### src/rtl/arm_fetch_unit.sv
`timescale 1ns/1ps
// Instruction fetch stage: credit-limited word reads into a prefetch FIFO,
// with redirect-driven flush and squashing of responses still in flight.
module arm_fetch_unit #(
  parameter int          FIFO_DEPTH = 4,
  parameter logic [31:0] RESET_PC   = 32'h0000_0000,
  parameter int          CNT_W      = 3
) (
  input  logic        clk,
  input  logic        rst,
  input  logic        halt,
  input  logic        redirect_valid,
  input  logic [31:0] redirect_addr,
  output logic        imem_req,
  output logic [31:0] imem_addr,
  input  logic        imem_gnt,
  input  logic        imem_rvalid,
  input  logic [31:0] imem_rdata,
  output logic        inst_valid,
  output logic [31:0] inst,
  output logic [31:0] inst_pc,
  input  logic        inst_ready
);
  localparam int PTR_W = $clog2(FIFO_DEPTH);

  typedef struct packed {
    logic [31:0] pc;
    logic [31:0] data;
  } fetch_entry_t;

  fetch_entry_t [FIFO_DEPTH-1:0] fifo_q;
  logic [31:0]      fetch_pc, resp_pc, redir_pc;
  logic [CNT_W-1:0] outstanding, discard, count;
  logic [PTR_W-1:0] wr_ptr, rd_ptr;
  logic [CNT_W:0]   credit_used;
  logic             xfer, beat, drop, push, pop;

  // Every FIFO slot is pre-booked by either a queued word, a live request or a squashed one.
  assign credit_used = {1'b0, count} + {1'b0, outstanding} + {1'b0, discard};
  assign imem_req    = !rst && !halt && !redirect_valid &&
                       (credit_used < (CNT_W+1)'(FIFO_DEPTH));
  assign imem_addr   = fetch_pc;
  assign redir_pc    = redirect_addr & ~32'h3;

  assign xfer = imem_req && imem_gnt;
  // A beat with nothing owed is a protocol error and is ignored.
  assign beat = imem_rvalid && ((outstanding != '0) || (discard != '0));
  assign drop = beat && (discard != '0);
  assign push = beat && (discard == '0) && !redirect_valid;
  assign pop  = inst_valid && inst_ready && !redirect_valid;

  assign inst_valid = (count != '0);
  assign inst       = fifo_q[rd_ptr].data;
  assign inst_pc    = fifo_q[rd_ptr].pc;

  always_ff @(posedge clk) begin
    if (rst) begin
      fetch_pc    <= RESET_PC;
      resp_pc     <= RESET_PC;
      outstanding <= '0;
      discard     <= '0;
      count       <= '0;
      wr_ptr      <= '0;
      rd_ptr      <= '0;
      fifo_q      <= '0;
    end else if (redirect_valid) begin
      fetch_pc    <= redir_pc;
      resp_pc     <= redir_pc;
      outstanding <= '0;
      // Everything in flight becomes stale; a same-cycle beat is already dropped.
      discard     <= discard + outstanding - CNT_W'(beat);
      count       <= '0;
      wr_ptr      <= '0;
      rd_ptr      <= '0;
    end else begin
      if (xfer) fetch_pc <= fetch_pc + 32'd4;
      outstanding <= outstanding + CNT_W'(xfer) - CNT_W'(push);
      if (drop) discard <= discard - CNT_W'(1);
      if (push) begin
        fifo_q[wr_ptr] <= '{pc: resp_pc, data: imem_rdata};
        wr_ptr         <= wr_ptr + PTR_W'(1);
        resp_pc        <= resp_pc + 32'd4;
      end
      if (pop) rd_ptr <= rd_ptr + PTR_W'(1);
      count <= count + CNT_W'(push) - CNT_W'(pop);
    end
  end

  a_no_overflow: assert property (@(posedge clk) disable iff (rst)
    !(push && !pop && count == CNT_W'(FIFO_DEPTH)));

endmodule

### config.mk
export PLATFORM = ihp-sg13g2
export DESIGN_NAME = arm_fetch_unit
export DESIGN_NICKNAME = d
export VERILOG_FILES = /design/src/rtl/arm_fetch_unit.sv
export SDC_FILE = /design/constraint.sdc
export NUM_CORES = 1
export LEC_CHECK = 0
export BUFFER_PORTS_ARGS = -buffer_cell sg13g2_buf_4
export CORE_ASPECT_RATIO = 0.8
export CORE_MARGIN = 22
export CORE_UTILIZATION = 42
export DETAILED_ROUTE_END_ITERATION = 16
export PLACE_DENSITY_LB_ADDON = 0.08
export SETUP_SLACK_MARGIN = 0.02
export SLEW_MARGIN = 10
export SYNTH_ARGS = -nofsm -noshare
export SYNTH_HDL_FRONTEND = slang
export SYNTH_SLANG_ARGS = --single-unit
export TNS_END_PERCENT = 1
### constraint.sdc
create_clock -name clk -period 1.9 [get_ports clk]
set_input_delay 0.19 -clock clk [delete_from_list [all_inputs] [get_ports clk]]
set_output_delay 0.19 -clock clk [all_outputs]
set_load 0.005 [all_outputs]
### ihp-sg13g2_excerpts/config.mk
# Some lines of ihp-sg13g2/config.mk
# The design's config.mk overrides what is set with ?=.
export DONT_USE_CELLS += \
sg13g2_lgcp_1 \
sg13g2_sighold \
sg13g2_slgcp_1 \
sg13g2_dfrbp_2
export IO_PLACER_V ?= Metal2
export IO_PLACER_H ?= Metal3
export MIN_ROUTING_LAYER    ?= Metal2
export MAX_ROUTING_LAYER    ?= Metal5
### ihp-sg13g2_excerpts/tech.lef
# Some lines of ihp-sg13g2/lef/sg13g2_tech.lef
LAYER Metal1
  TYPE ROUTING ;
  DIRECTION HORIZONTAL ;
  PITCH 0.42 ;
  WIDTH 0.16 ;
END Metal1
LAYER Metal2
  TYPE ROUTING ;
  DIRECTION VERTICAL ;
  PITCH 0.48 ;
  WIDTH 0.20 ;
END Metal2
LAYER Metal3
  TYPE ROUTING ;
  DIRECTION HORIZONTAL ;
  PITCH 0.42 ;
  WIDTH 0.20 ;
END Metal3
LAYER Metal4
  TYPE ROUTING ;
  DIRECTION VERTICAL ;
  PITCH 0.48 ;
  WIDTH 0.20 ;
END Metal4
LAYER Metal5
  TYPE ROUTING ;
  DIRECTION HORIZONTAL ;
  PITCH 0.42 ;
  WIDTH 0.20 ;
END Metal5
# Some lines of ihp-sg13g2/lef/sg13g2_stdcell.lef
SITE CoreSite
  CLASS CORE ;
  SIZE 0.48 BY 3.78 ;
END CoreSite
### ihp-sg13g2_excerpts/setRC.tcl
# Some lines of ihp-sg13g2/setRC.tcl
# Resistance in kohm and capacitance in pF, per um of wire. Final timing uses extracted values instead.
set_layer_rc -layer Metal2 -resistance 2.53519E-03 -capacitance 1.69121E-04
set_layer_rc -layer Metal3 -resistance 1.54329E-03 -capacitance 1.82832E-04
set_layer_rc -layer Metal4 -resistance 6.31424E-04 -capacitance 1.66454E-04
set_layer_rc -layer Metal5 -resistance 6.84051E-04 -capacitance 8.57431E-05
set_wire_rc -signal -resistance 2.07259E-03 -capacitance 1.73072E-04
set_wire_rc -clock -resistance 2.48603E-03 -capacitance 1.44812E-04
### ihp-sg13g2_excerpts/cells.lib
/* Excerpt of the cell library that the flow read, with its values unchanged. It holds, for a
   selection of cell families, the type with the most total area after synthesis of the first run.
   It also covers part of the worst setup path after layout of the first run. Some of that path's
   arcs have their delay table, with only the index points near the path's slews and loads. The
   other tables are samples, cut to their first index points. Everything else is left out. */
/* ihp-sg13g2/lib/sg13g2_stdcell_typ_1p20V_25C.lib */
library (sg13g2_stdcell_typ_1p20V_25C) {
  delay_model : table_lookup;
  capacitive_load_unit (1,pf);
  leakage_power_unit : "1pW";
  time_unit : "1ns";
  voltage_unit : "1V";
  nom_temperature : 25;
  nom_voltage : 1.2;
  operating_conditions (sg13g2_stdcell_typ_1p20V_25C) {
    process : 1;
    temperature : 25;
    voltage : 1.2;
  }
  power_lut_template (POWER_7x7ds1) {
    variable_1 : input_transition_time;
    variable_2 : total_output_net_capacitance;
  }
  lu_table_template (TIMING_DELAY_7x7ds1) {
    variable_1 : input_net_transition;
    variable_2 : total_output_net_capacitance;
  }
  power_lut_template (passive_POWER_7x1ds1) {
    variable_1 : input_transition_time;
  }
  cell (sg13g2_and4_2) {
    area : 16.3296;
    pin (X) {
      direction : "output";
      function : "(A*B*C*D)";
      timing () {
        related_pin : "A";
        timing_sense : positive_unate;
        timing_type : combinational;
        cell_rise (TIMING_DELAY_7x7ds1) {
          index_1 ("0.0186, 0.0966");
          index_2 ("0.0468, 0.078");
          values ( \
            "0.241777, 0.28901", \
            "0.273951, 0.321487" \
          );
        }
      }
    }
    pin (A) {
      direction : "input";
      capacitance : 0.00237367;
    }
    pin (B) {
      direction : "input";
      capacitance : 0.00249258;
    }
    pin (C) {
      direction : "input";
      capacitance : 0.00249039;
    }
    pin (D) {
      direction : "input";
      capacitance : 0.0024971;
    }
  }
  cell (sg13g2_buf_4) {
    area : 14.5152;
    pin (X) {
      direction : "output";
      function : "A";
      timing () {
        related_pin : "A";
        timing_sense : positive_unate;
        timing_type : combinational;
        cell_fall (TIMING_DELAY_7x7ds1) {
          index_1 ("0.0186, 0.0966");
          index_2 ("0.001, 0.0936, 0.156");
          values ( \
            "0.0624446, 0.126646, 0.162059", \
            "0.0998451, 0.165055, 0.200625" \
          );
        }
      }
    }
    pin (A) {
      direction : "input";
      capacitance : 0.00370215;
    }
  }
  cell (sg13g2_dfrbpq_1) {
    area : 48.9888;
    cell_leakage_power : 510.516;
    pin (Q) {
      direction : "output";
      function : "IQ";
      timing () {
        related_pin : "CLK";
        timing_sense : non_unate;
        timing_type : rising_edge;
        cell_rise (TIMING_DELAY_7x7ds1) {
          index_1 ("0.0186, 0.0966");
          index_2 ("0.001, 0.0234, 0.039, 0.0648");
          values ( \
            "0.156312, 0.221556, 0.264872, 0.336742", \
            "0.193883, 0.259702, 0.303134, 0.374646" \
          );
        }
      }
    }
    pin (CLK) {
      direction : "input";
      capacitance : 0.00276968;
      internal_power () {
        rise_power (passive_POWER_7x1ds1) {
          index_1 ("0.0186, 0.0966, 0.174");
          values ( \
            "0.0110468, 0.0106605, 0.0106869" \
          );
        }
      }
    }
    pin (D) {
      direction : "input";
      capacitance : 0.00141962;
    }
    pin (RESET_B) {
      direction : "input";
      capacitance : 0.00508666;
    }
    ff (IQ,IQN) {
      clear : "RESET_B'";
      clocked_on : "CLK";
      next_state : "D";
    }
  }
  cell (sg13g2_mux4_1) {
    area : 38.1024;
    cell_leakage_power : 464.975;
    pin (X) {
      direction : "output";
      function : "(A0*(!S0*!S1))+(A1*(S0*!S1))+(A2*(!S0*S1))+(A3*(S0*S1))";
    }
    pin (A0) {
      direction : "input";
      capacitance : 0.0027824;
    }
    pin (A1) {
      direction : "input";
      capacitance : 0.00275974;
    }
    pin (A2) {
      direction : "input";
      capacitance : 0.00278105;
    }
    pin (A3) {
      direction : "input";
      capacitance : 0.00284281;
    }
    pin (S0) {
      direction : "input";
      capacitance : 0.00824878;
    }
    pin (S1) {
      direction : "input";
      capacitance : 0.00501805;
    }
  }
  cell (sg13g2_nand2_1) {
    area : 7.2576;
    cell_leakage_power : 81.2456;
    pin (Y) {
      direction : "output";
      function : "!(A*B)";
      internal_power () {
        related_pin : "B";
        rise_power (POWER_7x7ds1) {
          index_1 ("0.0186, 0.0966, 0.174");
          index_2 ("0.001, 0.0234, 0.039");
          values ( \
            "0.00191815, 0.00206323, 0.00203896", \
            "0.00176814, 0.00192937, 0.00193448", \
            "0.00188254, 0.00186873, 0.00190522" \
          );
        }
      }
    }
    pin (A) {
      direction : "input";
      capacitance : 0.00288593;
    }
    pin (B) {
      direction : "input";
      capacitance : 0.00297812;
    }
  }
  cell (sg13g2_or4_1) {
    area : 14.5152;
    pin (X) {
      direction : "output";
      function : "(A+B+C+D)";
      timing () {
        related_pin : "A";
        timing_sense : positive_unate;
        timing_type : combinational;
        cell_rise (TIMING_DELAY_7x7ds1) {
          index_1 ("0.0186, 0.0966");
          index_2 ("0.001, 0.0234");
          values ( \
            "0.06755, 0.137191", \
            "0.11063, 0.180118" \
          );
        }
      }
    }
    pin (A) {
      direction : "input";
      capacitance : 0.00258785;
    }
    pin (B) {
      direction : "input";
      capacitance : 0.00249715;
    }
    pin (C) {
      direction : "input";
      capacitance : 0.00246439;
    }
    pin (D) {
      direction : "input";
      capacitance : 0.00238229;
    }
  }
}
* Use of the excerpt's cells after synthesis of the first run
** Instances and area
- dfrbpq_1 :: count 321, area of all instances 15725.4 µm²
- nand2_1 :: count 522, area of all instances 3788.5 µm²
- mux4_1 :: count 62, area of all instances 2362.3 µm²
- buf_4 :: count 34, area of all instances 493.5 µm²
- or4_1 :: count 3, area of all instances 43.5 µm²
- types not in the excerpt (37) :: count 929, area of all instances 10238.4 µm²
- total :: count 1871, area of all instances 32651.6 µm²

* Cell delays on the worst setup path of the routed design of the first run
Extracted parasitics: loads include the wires, and delays are computed at the effective capacitance, not at the whole load.
** Launch
- Kind :: reg2out
- Launch clock arrival :: 0.2766 ns
** Arc by arc
- dfrbpq_1 :: arc CLK->Q, edge in and out rise->rise, input wire delay 0.0000 ns, input transition 0.0246 ns, fanout 6, load 0.0284 pF, arc delay 0.2382 ns, output arrival 0.5147 ns
- a21o_1 :: arc A1->X, edge in and out rise->rise, input wire delay 0.0003 ns, input transition 0.1210 ns, fanout 2, load 0.0098 pF, arc delay 0.1526 ns, output arrival 0.6677 ns
- and4_2 :: arc C->X, edge in and out rise->rise, input wire delay 0.0001 ns, input transition 0.0544 ns, fanout 6, load 0.0272 pF, arc delay 0.2339 ns, output arrival 0.9017 ns
- or4_1 :: arc A->X, edge in and out rise->rise, input wire delay 0.0003 ns, input transition 0.0892 ns, fanout 1, load 0.0035 pF, arc delay 0.1142 ns, output arrival 1.0162 ns
- and4_2 :: arc A->X, edge in and out rise->rise, input wire delay 0.0000 ns, input transition 0.0314 ns, fanout 8, load 0.0484 pF, arc delay 0.2487 ns, output arrival 1.2650 ns
- buf_2 :: arc A->X, edge in and out rise->rise, input wire delay 0.0008 ns, input transition 0.1265 ns, fanout 6, load 0.0332 pF, arc delay 0.1531 ns, output arrival 1.4189 ns
- nor2_1 :: arc B->Y, edge in and out rise->fall, input wire delay 0.0005 ns, input transition 0.0787 ns, fanout 1, load 0.0057 pF, arc delay 0.0533 ns, output arrival 1.4727 ns
- buf_4 :: arc A->X, edge in and out fall->fall, input wire delay 0.0001 ns, input transition 0.0384 ns, fanout 1, load 0.0081 pF, arc delay 0.0769 ns, output arrival 1.5496 ns
** End of the path
- Data arrival time :: 1.5497 ns
- Required time :: 1.7100 ns
- Path slack :: 0.1603 ns

==> impl_metrics.prom, run 1 <==
# TYPE chip_impl_metric gauge
chip_impl_info{name="crit_end_element",value="primary output"} 1
chip_impl_metric{name="synth_warnings",unit=""} 1
chip_impl_metric{name="dr_total_vias",unit=""} 14030
chip_impl_metric{name="floorplan.die.height",unit="um"} 293
chip_impl_metric{name="detail_route.iter0.violations",unit=""} 568
chip_impl_metric{name="area_growth_syn_to_layout",unit="%"} 19.1
chip_impl_metric{name="yosys-mux-area-fraction",unit="%"} 7.62
chip_impl_metric{name="drv_fanout",unit=""} 0
chip_impl_metric{name="count_of_state_elements_after_synthesis",unit=""} 321
chip_impl_metric{name="grt_use_total",unit="%"} 8.87
chip_impl_metric{name="post_layout_nonfiller_instances",unit=""} 2429
chip_impl_metric{name="peak_freq",unit="MHz"} 575
chip_impl_metric{name="syn-cell-area",unit="mm^2"} 0.0327
chip_impl_metric{name="cts.htree.levels",unit=""} 3
chip_impl_metric{name="synth_simple_gate_area_share",unit="%"} 20.9
chip_impl_info{name="main_area_contributors_after_synthesis",value="sg13g2_dfrbpq_1 48%, sg13g2_nand2_1 12%, sg13g2_mux4_1 7.2%"} 1
chip_impl_metric{name="insertion_delay",unit="ns"} 0.28
chip_impl_info{name="cts_root_buf",value="sg13g2_buf_16"} 1
chip_impl_metric{name="report.final.slew_viol_count",unit=""} 0
chip_impl_metric{name="post_drt_via_cell_ratio",unit=""} 5.78
chip_impl_info{name="rsz0062_at_grt",value="false"} 1
chip_impl_metric{name="pin_count_of_the_biggest_net_entering_global_routing",unit=""} 9
chip_impl_metric{name="syn_area_per_cell",unit="um^2"} 17.5
chip_impl_info{name="timing.hold.worst.start",value="imem_rdata[31]"} 1
chip_impl_info{name="route.top_layer_used",value="Metal4"} 1
chip_impl_info{name="dominant_combinational_cell_family_by_area_after_synthesis",value="simple AND/OR/NAND/NOR gates"} 1
chip_impl_metric{name="timing.hold.ws",unit="ns"} 0.0894
chip_impl_metric{name="clk_pin_slew_worst_paths",unit="ns"} 0.02
chip_impl_info{name="startpoint",value="count[0]"} 1
chip_impl_info{name="worst_setup_sp_type",value="flop"} 1
chip_impl_metric{name="clock_sinks",unit=""} 321
chip_impl_metric{name="cts-buffers-inserted",unit=""} 50
chip_impl_metric{name="worst_case_clock_skew",unit="ns"} 0.00600
chip_impl_metric{name="post-route-period-util",unit="%"} 91.6
chip_impl_metric{name="dp.final_hpwl",unit="um"} 55000
chip_impl_metric{name="totalWireLength",unit="um"} 70900
chip_impl_metric{name="routedLengthmetal2",unit="um"} 36100
chip_impl_info{name="post-synth-top-area-cell",value="sg13g2_dfrbpq_1"} 1
chip_impl_metric{name="fp-row-count",unit=""} 65
chip_impl_metric{name="postRouteAntennaNets",unit=""} 0
chip_impl_metric{name="synth_compound_gate_area_share",unit="%"} 12.2
chip_impl_metric{name="nets",unit=""} 2493
chip_impl_metric{name="critPathRequiredTime",unit="ns"} 1.71
chip_impl_metric{name="timing_hold_violations_final",unit=""} 0
chip_impl_metric{name="start_util",unit="%"} 42.7
chip_impl_metric{name="yosys.area_share.xor_xnor",unit="%"} 1.33
chip_impl_metric{name="detailroute.wirelength.metal3",unit="um"} 34200
chip_impl_metric{name="crit_fanout",unit=""} 8
chip_impl_info{name="worst-setup-path-type",value="flop to primary output"} 1
chip_impl_info{name="min_path_type",value="primary input to flop"} 1
chip_impl_metric{name="critPathArrivalTime",unit="ns"} 1.55
chip_impl_metric{name="maxCapViolCount",unit=""} 0
chip_impl_metric{name="clockBufferDepth",unit=""} 3
chip_impl_metric{name="die-area",unit="mm^2"} 0.104
chip_impl_metric{name="core_region_area",unit="mm^2"} 0.0765
chip_impl_metric{name="top_level_ports",unit=""} 169
chip_impl_metric{name="gr-total-overflow",unit=""} 0
chip_impl_metric{name="num-fill-cells",unit=""} 4397
chip_impl_metric{name="port_buffers",unit=""} 162
chip_impl_metric{name="seq_area_frac_synth",unit="%"} 48.2
chip_impl_metric{name="synthesis.instances",unit=""} 1871
chip_impl_metric{name="pin_slew_with_the_least_headroom_to_its_limit",unit="ns"} 0.464
chip_impl_metric{name="fin_util",unit="%"} 50.8
chip_impl_metric{name="grt_pass1_wl",unit="um"} 109000
chip_impl_metric{name="yosysUniqueCellTypes",unit=""} 42
chip_impl_metric{name="vias_in_the_first_global_route",unit=""} 14893
chip_impl_metric{name="taps_inserted",unit=""} 0
chip_impl_metric{name="fin_tns_setup",unit="ns"} 0
chip_impl_info{name="outcome",value="finished clean"} 1
chip_impl_metric{name="share_of_the_synthesized_area_in_the_top_cell_type",unit="%"} 48.2
chip_impl_info{name="cts_tree",value="built"} 1
chip_impl_info{name="r2r_start",value="discard[2]"} 1
chip_impl_metric{name="post_cts_hold_buffer_count",unit=""} 0
chip_impl_metric{name="wire_per_inst",unit="um"} 29.2
chip_impl_metric{name="antenna_violations_before_repair",unit=""} 0
chip_impl_metric{name="place_congestion",unit=""} 0.509
chip_impl_metric{name="detailed_route_drc_error_count",unit=""} 0
chip_impl_metric{name="power_leakage",unit="nW"} 2550
chip_impl_metric{name="drtPass1Iterations",unit=""} 4
chip_impl_metric{name="cellPowerDensity",unit="mW/mm^2"} 430
chip_impl_info{name="synth_ff_type",value="sg13g2_dfrbpq_1"} 1
chip_impl_metric{name="die_w",unit="um"} 356
chip_impl_metric{name="diodes",unit=""} 0
chip_impl_metric{name="report.final.setup_viol",unit=""} 0
chip_impl_metric{name="timing.max_slew.rel_slack",unit="%"} 81.5
chip_impl_metric{name="post-place-cells",unit=""} 2370
chip_impl_metric{name="metal4RoutedLength",unit="um"} 628
chip_impl_metric{name="postCtsSetupBuffers",unit=""} 0
chip_impl_metric{name="final_period_minus_worst_setup_slack",unit="ns"} 1.74
chip_impl_metric{name="ir_drop",unit="mV"} 23.2
chip_impl_metric{name="final_layout_size_suffix_gt1_share",unit="%"} 15.6
-- cell families after synthesis --
family | Yosys count
AOI/OAI and AO/OA | 388
muxes | 69
buffers and inverters | 248
DFF | 321
and+or+nand+nor | 813
xor gates and xnor gates | 30
other | 2
-- worst paths after layout --
path	to	slack [ns]	cells past startpoint
min	fifo_q[31]	0.09	3
max	imem_req	0.16	7
max reg2reg	fifo_q[8]	0.20	8
min reg2reg	fifo_q[190]	0.30	2
-- flip-flops by register name, indices dropped and copies added (netlist names) --
| register | cells |
|---|---|
| fifo_q | 248 |
| resp_pc | 30 |
| discard | 3 |
| imem_addr | 30 |
| wr_ptr | 2 |
| outstanding | 3 |
| rd_ptr | 2 |
| count | 3 |
-- synth_stat cells, types with 2 or more instances --
master / n
sg13g2_nand2_1: 522
sg13g2_dfrbpq_1: 321
sg13g2_a21oi_1: 249
sg13g2_buf_1: 82
sg13g2_a21oi_2: 65
sg13g2_mux4_1: 62
sg13g2_buf_2: 47
sg13g2_o21ai_1: 47
sg13g2_buf_8: 46
sg13g2_nor2_1: 43
sg13g2_nor3_1: 35
sg13g2_buf_4: 34
sg13g2_nand3_1: 29
sg13g2_inv_1: 28
sg13g2_xnor2_1: 26
sg13g2_and2_1: 24
sg13g2_nor2b_1: 24
sg13g2_and4_1: 21
sg13g2_nand4_1: 21
sg13g2_or2_1: 19
sg13g2_nand2b_1: 13
sg13g2_nor4_1: 12
sg13g2_a21o_1: 11
sg13g2_and3_1: 11
sg13g2_nor3_2: 11
sg13g2_nor4_2: 10
sg13g2_buf_16: 9
sg13g2_a221oi_1: 8
sg13g2_a22oi_1: 8
sg13g2_mux2_1: 7
sg13g2_or3_1: 5
sg13g2_xor2_1: 4
sg13g2_nand2_2: 3
sg13g2_nand3b_1: 3
sg13g2_or4_1: 3
sg13g2_nor2b_2: 2
-- what timing repair did --
action                     in CTS  in global routing
gates resized for setup         1                  5
setup endpoints to repair       1                  2
gates cloned                    0                  0
-- critical path, stage by stage, from the launching register on --
cell and delay [ns]:
sg13g2_dfrbpq_1 0.24, sg13g2_a21o_1 0.15, sg13g2_and4_2 0.23, sg13g2_or4_1 0.11, sg13g2_and4_2 0.25, sg13g2_buf_2 0.15
sg13g2_nor2_1 0.05, sg13g2_buf_4 0.08
-- power by group --
| part | total (W) | switching, W | internal [W] |
|---|---|---|---|
| sequential | 0.00937 | 0.0000938 | 0.00927 |
| clock | 0.00664 | 0.00220 | 0.00444 |
| combinational | 0.000712 | 0.000431 | 0.000280 |
| total | 0.0167 | 0.00273 | 0.0140 |
-- cell usage in the layout, fill, tap and decap left out, types with 11 or more instances in the layout --
cell type	count
sg13g2_nor2b_1	23
sg13g2_mux4_1	62
sg13g2_and3_1	11
sg13g2_a21oi_2	65
sg13g2_buf_1	173
sg13g2_a21oi_1	249
sg13g2_and4_1	19
sg13g2_nand4_1	21
sg13g2_nand3_1	29
sg13g2_a21o_1	11
sg13g2_xnor2_1	26
sg13g2_nor3_1	35
sg13g2_inv_1	29
sg13g2_nand2_1	522
sg13g2_buf_2	46
sg13g2_o21ai_1	47
sg13g2_nand2b_1	13
sg13g2_nor4_1	12
sg13g2_and2_1	24
sg13g2_or2_1	19
sg13g2_tiehi	321
sg13g2_buf_16	58
sg13g2_nor3_2	11
sg13g2_nor2_1	43
sg13g2_buf_4	172
sg13g2_dfrbpq_1	319
-- final cells by class --
type                    count  area, um^2  area share [%]
flip-flops and latches    321       15700            40.5
multi-input cells        1300       13700            35.3
repair buffers            395        4260            11.0
clock buffers              58        2630            6.77
tie cells                 325        2360            6.07
inverters                  29         160           0.411
clock inverters             1        5.44          0.0140
-- routing by layer --
metal   global-route usage, %  up-vias
Metal3                   15.6      135
Metal1                      -     7428
Metal2                   20.3     6467
Metal4                      0        0
Metal5                      0        -
-- through the flow --
step	setup WS [ns]	power, W	area (um^2)
2_1_floorplan	0.477	0.00992	35000
3_5_place_dp	0.191	0.0101	36200
3_3_place_gp	0.218	0.0101	36200
6_report	0.160	0.0167	38900
5_1_grt	0.0220	0.0171	38900
4_1_cts	0.0426	0.0168	38900
(Power assumes the default switching activity.)
==> run 2, diff against run 1 <==
--- a/config.mk
+++ b/config.mk
@@ -5,10 +5,12 @@
 export SDC_FILE = /design/constraint.sdc
 export NUM_CORES = 1
 export LEC_CHECK = 0
+export ABC_AREA = 1
 export BUFFER_PORTS_ARGS = -buffer_cell sg13g2_buf_4
 export CORE_ASPECT_RATIO = 0.8
 export CORE_MARGIN = 22
 export CORE_UTILIZATION = 42
+export CTS_CLUSTER_SIZE = 8
 export DETAILED_ROUTE_END_ITERATION = 16
 export PLACE_DENSITY_LB_ADDON = 0.08
 export SETUP_SLACK_MARGIN = 0.02
==> run 2 against run 1 <==
Net effect:
- the flow now finishes with violations (negative setup slack)
- total power grew 6.0%
- synthesized cell count grew 7.5%
- count of clock-buffer cells in the layout is the same
- worst setup slack lost 0.54 ns
- first-iteration DRC count grew 3.9%
- cell count grew 12%
- wire length shrank 7.8%
- critical path type is now flop to flop
==> impl_metrics.prom, run 2 <==
# TYPE chip_impl_metric gauge
chip_impl_info{name="outcome",value="finished with violations"} 1
chip_impl_info{name="failed_checks",value="negative setup slack"} 1
chip_impl_metric{name="synth_warnings",unit=""} 1
chip_impl_metric{name="peak_freq",unit="MHz"} 440
chip_impl_info{name="hold-path-endpoint",value="imem_addr[5]"} 1
chip_impl_metric{name="dp.final_hpwl",unit="um"} 51700
chip_impl_metric{name="largest_register_ffs",unit=""} 248
chip_impl_metric{name="report.final.slew_viol_count",unit=""} 0
chip_impl_metric{name="cellPowerDensity",unit="mW/mm^2"} 456
chip_impl_metric{name="diodes",unit=""} 0
chip_impl_metric{name="power_leakage",unit="nW"} 2130
chip_impl_metric{name="seq_area_frac_synth",unit="%"} 52.8
chip_impl_metric{name="post_cts_hold_buffer_count",unit=""} 0
chip_impl_info{name="crit_end_element",value="flop"} 1
chip_impl_metric{name="ir_drop",unit="mV"} 8.87
chip_impl_metric{name="syn_area_per_cell",unit="um^2"} 14.8
chip_impl_metric{name="die_w",unit="um"} 342
chip_impl_info{name="rsz0062_at_grt",value="true"} 1
chip_impl_info{name="r2r_start",value="imem_addr[3]"} 1
chip_impl_metric{name="port_buffers",unit=""} 162
chip_impl_info{name="most-common-layout-cells",value="462 x sg13g2_a21oi_1, 321 x sg13g2_tiehi, 316 x sg13g2_dfrbpq_1, 298 x sg13g2_inv_1, 278 x sg13g2_o21ai_1"} 1
chip_impl_metric{name="die-area",unit="mm^2"} 0.0964
chip_impl_metric{name="worstRegToRegCells",unit=""} 21
chip_impl_metric{name="report.final.setup_viol",unit=""} 20
chip_impl_metric{name="cts.htree.levels",unit=""} 3
chip_impl_info{name="crit_chain",value="nand2_2 > nor2b_2 > nand2_2 > nor2b_2 > nand3_1 > nor2b_2 > nand2_2 > nor2b_2 > nand3_1 > nor3_2 > nand4_1 > nor3_2 > nand3_1 > nor3_2 > nand3_1 > buf_4 > nor3_2 > nand2_2 > nand2b_1 > nand3_1 > a21oi_1"} 1
chip_impl_metric{name="area_growth_syn_to_layout",unit="%"} 30.4
chip_impl_metric{name="antenna_violations_before_repair",unit=""} 0
chip_impl_info{name="critPathMostFrequentCell",value="sg13g2_nand3_1"} 1
chip_impl_metric{name="critPathMaxStageDelay",unit="ns"} 0.19
chip_impl_metric{name="net_switching_component_of_the_power",unit="W"} 0.00312
chip_impl_metric{name="clock_sinks",unit=""} 321
chip_impl_metric{name="fin_util",unit="%"} 55.8
chip_impl_metric{name="drtPass1Iterations",unit=""} 4
chip_impl_info{name="top_register",value="fifo_q"} 1
chip_impl_metric{name="totalWireLength",unit="um"} 65400
chip_impl_metric{name="crit_fanout",unit=""} 3
chip_impl_metric{name="core_region_area",unit="mm^2"} 0.0696
chip_impl_info{name="yosys-top-cells-count",value="462 x sg13g2_a21oi_1, 321 x sg13g2_dfrbpq_1, 305 x sg13g2_inv_1"} 1
chip_impl_metric{name="design_power_total",unit="W"} 0.0177
chip_impl_metric{name="cts-buffers-inserted",unit=""} 50
chip_impl_metric{name="drv_fanout",unit=""} 0
chip_impl_metric{name="clockPowerShare",unit="%"} 37.2
chip_impl_info{name="final_common_cell",value="sg13g2_a21oi_1"} 1
chip_impl_info{name="cts_root_buf",value="sg13g2_buf_16"} 1
chip_impl_info{name="worst_setup_sp_type",value="flop"} 1
chip_impl_metric{name="final_period_minus_worst_setup_slack",unit="ns"} 2.28
chip_impl_metric{name="postRouteAntennaNets",unit=""} 0
chip_impl_metric{name="seqCellArea",unit="mm^2"} 0.0157
chip_impl_metric{name="timing.max_slew.rel_slack",unit="%"} 86.8
chip_impl_metric{name="place_congestion",unit=""} 0.515
chip_impl_info{name="cts_tree",value="built"} 1
chip_impl_metric{name="detail_route.iter0.violations",unit=""} 590
chip_impl_info{name="timing.hold.worst.start",value="rst"} 1
chip_impl_metric{name="fin_tns_setup",unit="ns"} -4.34
chip_impl_info{name="cell_at_the_slowest_stage_of_the_critical_path",value="sg13g2_dfrbpq_2"} 1
chip_impl_metric{name="yosysUniqueCellTypes",unit=""} 29
chip_impl_info{name="min_path_type",value="primary input to flop"} 1
chip_impl_metric{name="vias_in_the_first_global_route",unit=""} 15466
chip_impl_metric{name="start_util",unit="%"} 42.8
chip_impl_metric{name="floorplan.die.height",unit="um"} 282
chip_impl_info{name="post-synth-top-area-cell",value="sg13g2_dfrbpq_1"} 1
chip_impl_metric{name="timing_hold_violations_final",unit=""} 0
chip_impl_metric{name="top_level_ports",unit=""} 169
chip_impl_metric{name="grt_use_total",unit="%"} 8.82
chip_impl_info{name="synth_ff_type",value="sg13g2_dfrbpq_1"} 1
chip_impl_metric{name="worst_case_clock_skew",unit="ns"} 0.00517
chip_impl_info{name="top_count_cell_post_synth",value="sg13g2_a21oi_1"} 1
chip_impl_metric{name="maxCapViolCount",unit=""} 0
chip_impl_metric{name="post_layout_nonfiller_instances",unit=""} 2722
chip_impl_metric{name="rrSetupSlack",unit="ns"} -0.38
chip_impl_metric{name="nets",unit=""} 2786
chip_impl_metric{name="synthesis.instances",unit=""} 2011
chip_impl_metric{name="syn-cell-area",unit="mm^2"} 0.0298
chip_impl_metric{name="critPathRequiredTime",unit="ns"} 2.05
chip_impl_metric{name="hold_depth",unit=""} 2
chip_impl_metric{name="pin_count_of_the_biggest_net_entering_global_routing",unit=""} 9
chip_impl_info{name="reg2reg_to",value="imem_addr[31]"} 1
chip_impl_metric{name="critPathArrivalTime",unit="ns"} 2.42
chip_impl_metric{name="num-fill-cells",unit=""} 3979
chip_impl_info{name="worst-setup-path-type",value="flop to flop"} 1
chip_impl_metric{name="cellInternalPower",unit="W"} 0.0146
chip_impl_metric{name="fp-row-count",unit=""} 62
chip_impl_info{name="main_area_contributors_after_synthesis",value="sg13g2_dfrbpq_1 53%, sg13g2_a21oi_1 14%, sg13g2_o21ai_1 8.5%"} 1
chip_impl_metric{name="multi_input_area",unit="mm^2"} 0.0111
chip_impl_metric{name="final_critical_path_setup_slack",unit="ns"} -0.375
chip_impl_metric{name="post_drt_via_cell_ratio",unit=""} 5.46
chip_impl_metric{name="taps_inserted",unit=""} 0
chip_impl_metric{name="share_of_the_synthesized_area_in_the_top_cell_type",unit="%"} 52.8
chip_impl_metric{name="sw_frac_of_total",unit="%"} 17.6
chip_impl_metric{name="clk_pin_slew_worst_paths",unit="ns"} 0.03
chip_impl_metric{name="gr-total-overflow",unit=""} 0
chip_impl_metric{name="sequentialPowerShare",unit="%"} 54.5
chip_impl_metric{name="clockBufferDepth",unit=""} 3
chip_impl_metric{name="combinationalPowerShare",unit="%"} 8.3
chip_impl_metric{name="grt_pass1_wl",unit="um"} 103000
chip_impl_metric{name="final_layout_size_suffix_gt1_share",unit="%"} 13.3
chip_impl_metric{name="pin_slew_with_the_least_headroom_to_its_limit",unit="ns"} 0.330
chip_impl_metric{name="detailed_route_drc_error_count",unit=""} 0
chip_impl_metric{name="wire_per_inst",unit="um"} 24.0
chip_impl_metric{name="post-place-cells",unit=""} 2659
chip_impl_metric{name="dr_total_vias",unit=""} 14873
chip_impl_metric{name="insertion_delay",unit="ns"} 0.28
chip_impl_metric{name="post-route-period-util",unit="%"} 120
chip_impl_metric{name="count_of_state_elements_after_synthesis",unit=""} 321
## run 2: worst max-delay path by stage
stage                               end    startpoint  slack (ns)  depth (start not counted)
after global routing        resp_pc[31]    resp_pc[2]       -0.56                         17
final                     imem_addr[31]  imem_addr[3]       -0.38                         21
after CTS                 imem_addr[30]  imem_addr[3]       -0.38                         21
after global placement      resp_pc[30]    resp_pc[3]       -0.32                         17
after detailed placement    resp_pc[30]    resp_pc[5]       -0.38                         17
after floorplan             resp_pc[31]    resp_pc[4]       -0.43                         18
## run 2: timing repair
action	4_1_cts	5_1_grt
resized for setup	14	24
pin swaps	4	2
endpoints found under the setup margin	37	244
setup buffers	0	4
## run 2: cell families (layout without fill, tap and decap cells)
logic type / after synthesis / after routing / synth area share (%)
compound gates: 842 / 842 / 26.4
buf+inv: 479 / 867 / 10.0
xor+xnor: 25 / 25 / 1.22
simple gates: 342 / 342 / 9.50
flops: 321 / 321 / 52.8
other cells: 2 / 325 / 0.0488
## run 2: power by group through the flow
stage	sequential [W]	clock, W	combinational (W)
3_3_place_gp	0.00973	0	0.00143
3_5_place_dp	0.00974	0	0.00146
5_1_grt	0.00968	0.00693	0.00165
6_report	0.00966	0.00660	0.00146
2_1_floorplan	0.00969	0	0.000778
4_1_cts	0.00966	0.00667	0.00146
## run 2: metrics by stage
stage,worst slack [ns],area [um^2],hold WS (ns)
floorplan,-0.432,32100,0.266
CTS,-0.383,38700,0.0365
global placement,-0.316,36100,0.275
finish,-0.375,38800,0.0828
detailed placement,-0.382,36100,0.278
global route,-0.558,38800,0.0364
## run 2: per-layer routing
layer / part of all wire [%] / wire length [um] / global-route usage [%] / vias up
Metal3: 46 / 30000 / 14.9 / 189
Metal4: 1.5 / 977 / 0 / 4
Metal2: 53 / 34400 / 21.0 / 6604
Metal5: 0.052 / 34 / 0 / -
Metal1: - / - / - / 8076
## run 2: layout make-up
cell class	instances	share of cell area (%)
sequential	321	40.5
multi-input combinational	1209	28.6
timing repair buffer	502	13.7
clock buffer	58	6.78
tie	325	6.07
inverter	306	4.33
clock inverter	1	0.0140
## run 2: critical path: cells and delay by family, from the launching register on
kind,cells,cell delay (ns)
DFF,1,0.19
buffers and inverters,1,0.10
and+or+nand+nor,19,1.81
AOI/OAI and AO/OA,1,0.07
==> run 3, diff against run 2 <==
--- a/config.mk
+++ b/config.mk
@@ -18,4 +18,3 @@
 export SYNTH_ARGS = -nofsm -noshare
 export SYNTH_HDL_FRONTEND = slang
 export SYNTH_SLANG_ARGS = --single-unit
-export TNS_END_PERCENT = 1
==> run 3 against run 2 <==
Net effect:
- the flow still finishes with violations (negative setup slack)
- combinational power hardly changed
- critical path type unchanged
- utilization is 0.66 points higher
- register-to-register slack worse by 0.04 ns
==> impl_metrics.prom, run 3 (synthesis results as in run 2) <==
# TYPE chip_impl_metric gauge
chip_impl_metric{name="taps_inserted",unit=""} 0
chip_impl_metric{name="area_growth_syn_to_layout",unit="%"} 32.0
chip_impl_metric{name="post-place-cells",unit=""} 2653
chip_impl_metric{name="start_util",unit="%"} 42.8
chip_impl_metric{name="antenna_violations_before_repair",unit=""} 0
chip_impl_metric{name="die_w",unit="um"} 342
chip_impl_metric{name="totalWireLength",unit="um"} 65400
chip_impl_metric{name="core_region_area",unit="mm^2"} 0.0696
chip_impl_info{name="final_common_cell",value="sg13g2_a21oi_1"} 1
chip_impl_info{name="worst-setup-path-type",value="flop to flop"} 1
chip_impl_metric{name="vias_in_the_first_global_route",unit=""} 15760
chip_impl_metric{name="fin_util",unit="%"} 56.4
chip_impl_metric{name="timing.max_slew.rel_slack",unit="%"} 86.3
chip_impl_metric{name="top_level_ports",unit=""} 169
chip_impl_metric{name="cts.htree.levels",unit=""} 3
chip_impl_metric{name="wire_per_inst",unit="um"} 23.9
chip_impl_metric{name="power_leakage",unit="nW"} 2120
chip_impl_metric{name="dr_total_vias",unit=""} 14927
chip_impl_info{name="worst_setup_sp_type",value="flop"} 1
chip_impl_metric{name="ir_drop",unit="mV"} 10.9
chip_impl_metric{name="fp-row-count",unit=""} 62
chip_impl_metric{name="detailed_route_drc_error_count",unit=""} 0
chip_impl_metric{name="floorplan.die.height",unit="um"} 282
chip_impl_metric{name="final_critical_path_setup_slack",unit="ns"} -0.417
chip_impl_info{name="cts_root_buf",value="sg13g2_buf_16"} 1
chip_impl_metric{name="post_drt_via_cell_ratio",unit=""} 5.45
chip_impl_metric{name="place_congestion",unit=""} 0.518
chip_impl_info{name="min_path_type",value="primary input to flop"} 1
chip_impl_metric{name="insertion_delay",unit="ns"} 0.28
chip_impl_metric{name="worst_case_clock_skew",unit="ns"} 0.00568
chip_impl_metric{name="clockBufferDepth",unit=""} 3
chip_impl_metric{name="final_layout_size_suffix_gt1_share",unit="%"} 13.9
chip_impl_metric{name="crit_fanout",unit=""} 4
chip_impl_metric{name="grt_use_total",unit="%"} 8.79
chip_impl_metric{name="postRouteAntennaNets",unit=""} 0
chip_impl_metric{name="pin_slew_with_the_least_headroom_to_its_limit",unit="ns"} 0.344
chip_impl_info{name="top_register",value="fifo_q"} 1
chip_impl_metric{name="post_layout_nonfiller_instances",unit=""} 2741
chip_impl_metric{name="dp.final_hpwl",unit="um"} 51600
chip_impl_metric{name="gr-total-overflow",unit=""} 0
chip_impl_metric{name="cts-buffers-inserted",unit=""} 50
chip_impl_metric{name="clock_sinks",unit=""} 321
chip_impl_metric{name="nets",unit=""} 2805
chip_impl_info{name="most-common-layout-cells",value="459 x sg13g2_a21oi_1, 321 x sg13g2_tiehi, 315 x sg13g2_dfrbpq_1, 294 x sg13g2_inv_1, 278 x sg13g2_o21ai_1"} 1
chip_impl_metric{name="maxCapViolCount",unit=""} 0
chip_impl_metric{name="pin_count_of_the_biggest_net_entering_global_routing",unit=""} 9
chip_impl_metric{name="critPathRequiredTime",unit="ns"} 2.05
chip_impl_info{name="rsz0062_at_grt",value="true"} 1
chip_impl_metric{name="port_buffers",unit=""} 162
chip_impl_metric{name="die-area",unit="mm^2"} 0.0964
chip_impl_metric{name="clk_pin_slew_worst_paths",unit="ns"} 0.02
chip_impl_metric{name="largest_register_ffs",unit=""} 248
chip_impl_info{name="failed_checks",value="negative setup slack"} 1
chip_impl_info{name="outcome",value="finished with violations"} 1
chip_impl_metric{name="diodes",unit=""} 0
chip_impl_metric{name="final_period_minus_worst_setup_slack",unit="ns"} 2.32
chip_impl_metric{name="detail_route.iter0.violations",unit=""} 526
chip_impl_metric{name="grt_pass1_wl",unit="um"} 103000
chip_impl_metric{name="post-route-period-util",unit="%"} 122
chip_impl_metric{name="timing_hold_violations_final",unit=""} 0
chip_impl_metric{name="drtPass1Iterations",unit=""} 5
chip_impl_info{name="cts_tree",value="built"} 1
chip_impl_metric{name="report.final.slew_viol_count",unit=""} 0
chip_impl_metric{name="report.final.setup_viol",unit=""} 23
chip_impl_metric{name="cellPowerDensity",unit="mW/mm^2"} 452
chip_impl_info{name="crit_end_element",value="flop"} 1
chip_impl_metric{name="peak_freq",unit="MHz"} 432
chip_impl_metric{name="critPathArrivalTime",unit="ns"} 2.47
chip_impl_metric{name="drv_fanout",unit=""} 0
-- run 3: critical path: stages (launching register included) --
cell	delay, ns
sg13g2_dfrbpq_2	0.19
sg13g2_nand2_2	0.07
sg13g2_nor3_2	0.09
sg13g2_nand4_1	0.16
sg13g2_nor3_2	0.13
sg13g2_nand4_1	0.17
sg13g2_nor3_2	0.13
sg13g2_nand4_1	0.14
sg13g2_buf_2	0.12
sg13g2_nor3_2	0.09
sg13g2_nand4_1	0.18
sg13g2_nor3_2	0.13
sg13g2_nand3_1	0.14
sg13g2_nor3_2	0.14
sg13g2_buf_1	0.11
sg13g2_inv_2	0.03
sg13g2_nand2_2	0.03
sg13g2_nand3_1	0.07
sg13g2_a21oi_1	0.07
-- run 3: report_power, final --
part	total [W]	internal [W]	switching, W
registers	0.00967	0.00954	0.000135
logic	0.00149	0.000661	0.000828
clock network	0.00659	0.00443	0.00215
-- run 3: worst paths after layout --
path | from | end | slack [ns] | depth (start not counted)
max | resp_pc[3] | resp_pc[30] | -0.42 | 18
min | rst | resp_pc[7] | 0.07 | 2
max reg2reg | resp_pc[3] | resp_pc[30] | -0.42 | 18
min reg2reg | fifo_q[159] | fifo_q[159] | 0.28 | 2
-- run 3: cell type report --
type	instances	area [um^2]
inverter	306	1690
sequential	321	15700
timing repair buffer	521	5740
tie	325	2360
clock buffer	58	2630
clock inverter	1	5.44
fill	3910	30300
multi-input combinational	1209	11100
-- run 3: per-layer routing --
metal / vias to the layer above / routed length (um) / GRT usage (%)
Metal5: - / 0 / 0
Metal1: 8122 / - / -
Metal2: 6629 / 34700 / 21.0
Metal4: 0 / 990 / 0
Metal3: 176 / 29800 / 14.7
-- run 3: repair_timing --
action,CTS,global route
resized for setup,18,46
setup buffers,39,19
hold buffers,0,0
pin swaps,10,29
setup endpoints to repair,31,282
-- run 3: stage by stage --
stage                     TNS (ns)  worst slack (ns)  instance area (um^2)  total power, W  hold slack, ns
after floorplan              -4.01            -0.415                 32100          0.0105           0.266
after global placement       -3.32            -0.338                 36200          0.0112           0.274
after detailed placement     -4.54            -0.393                 36200          0.0112           0.278
after CTS                    -5.90            -0.362                 39100          0.0178          0.0293
after global routing        -10.56            -0.675                 39300          0.0183          0.0383
final                        -5.22            -0.417                 39300          0.0178          0.0743
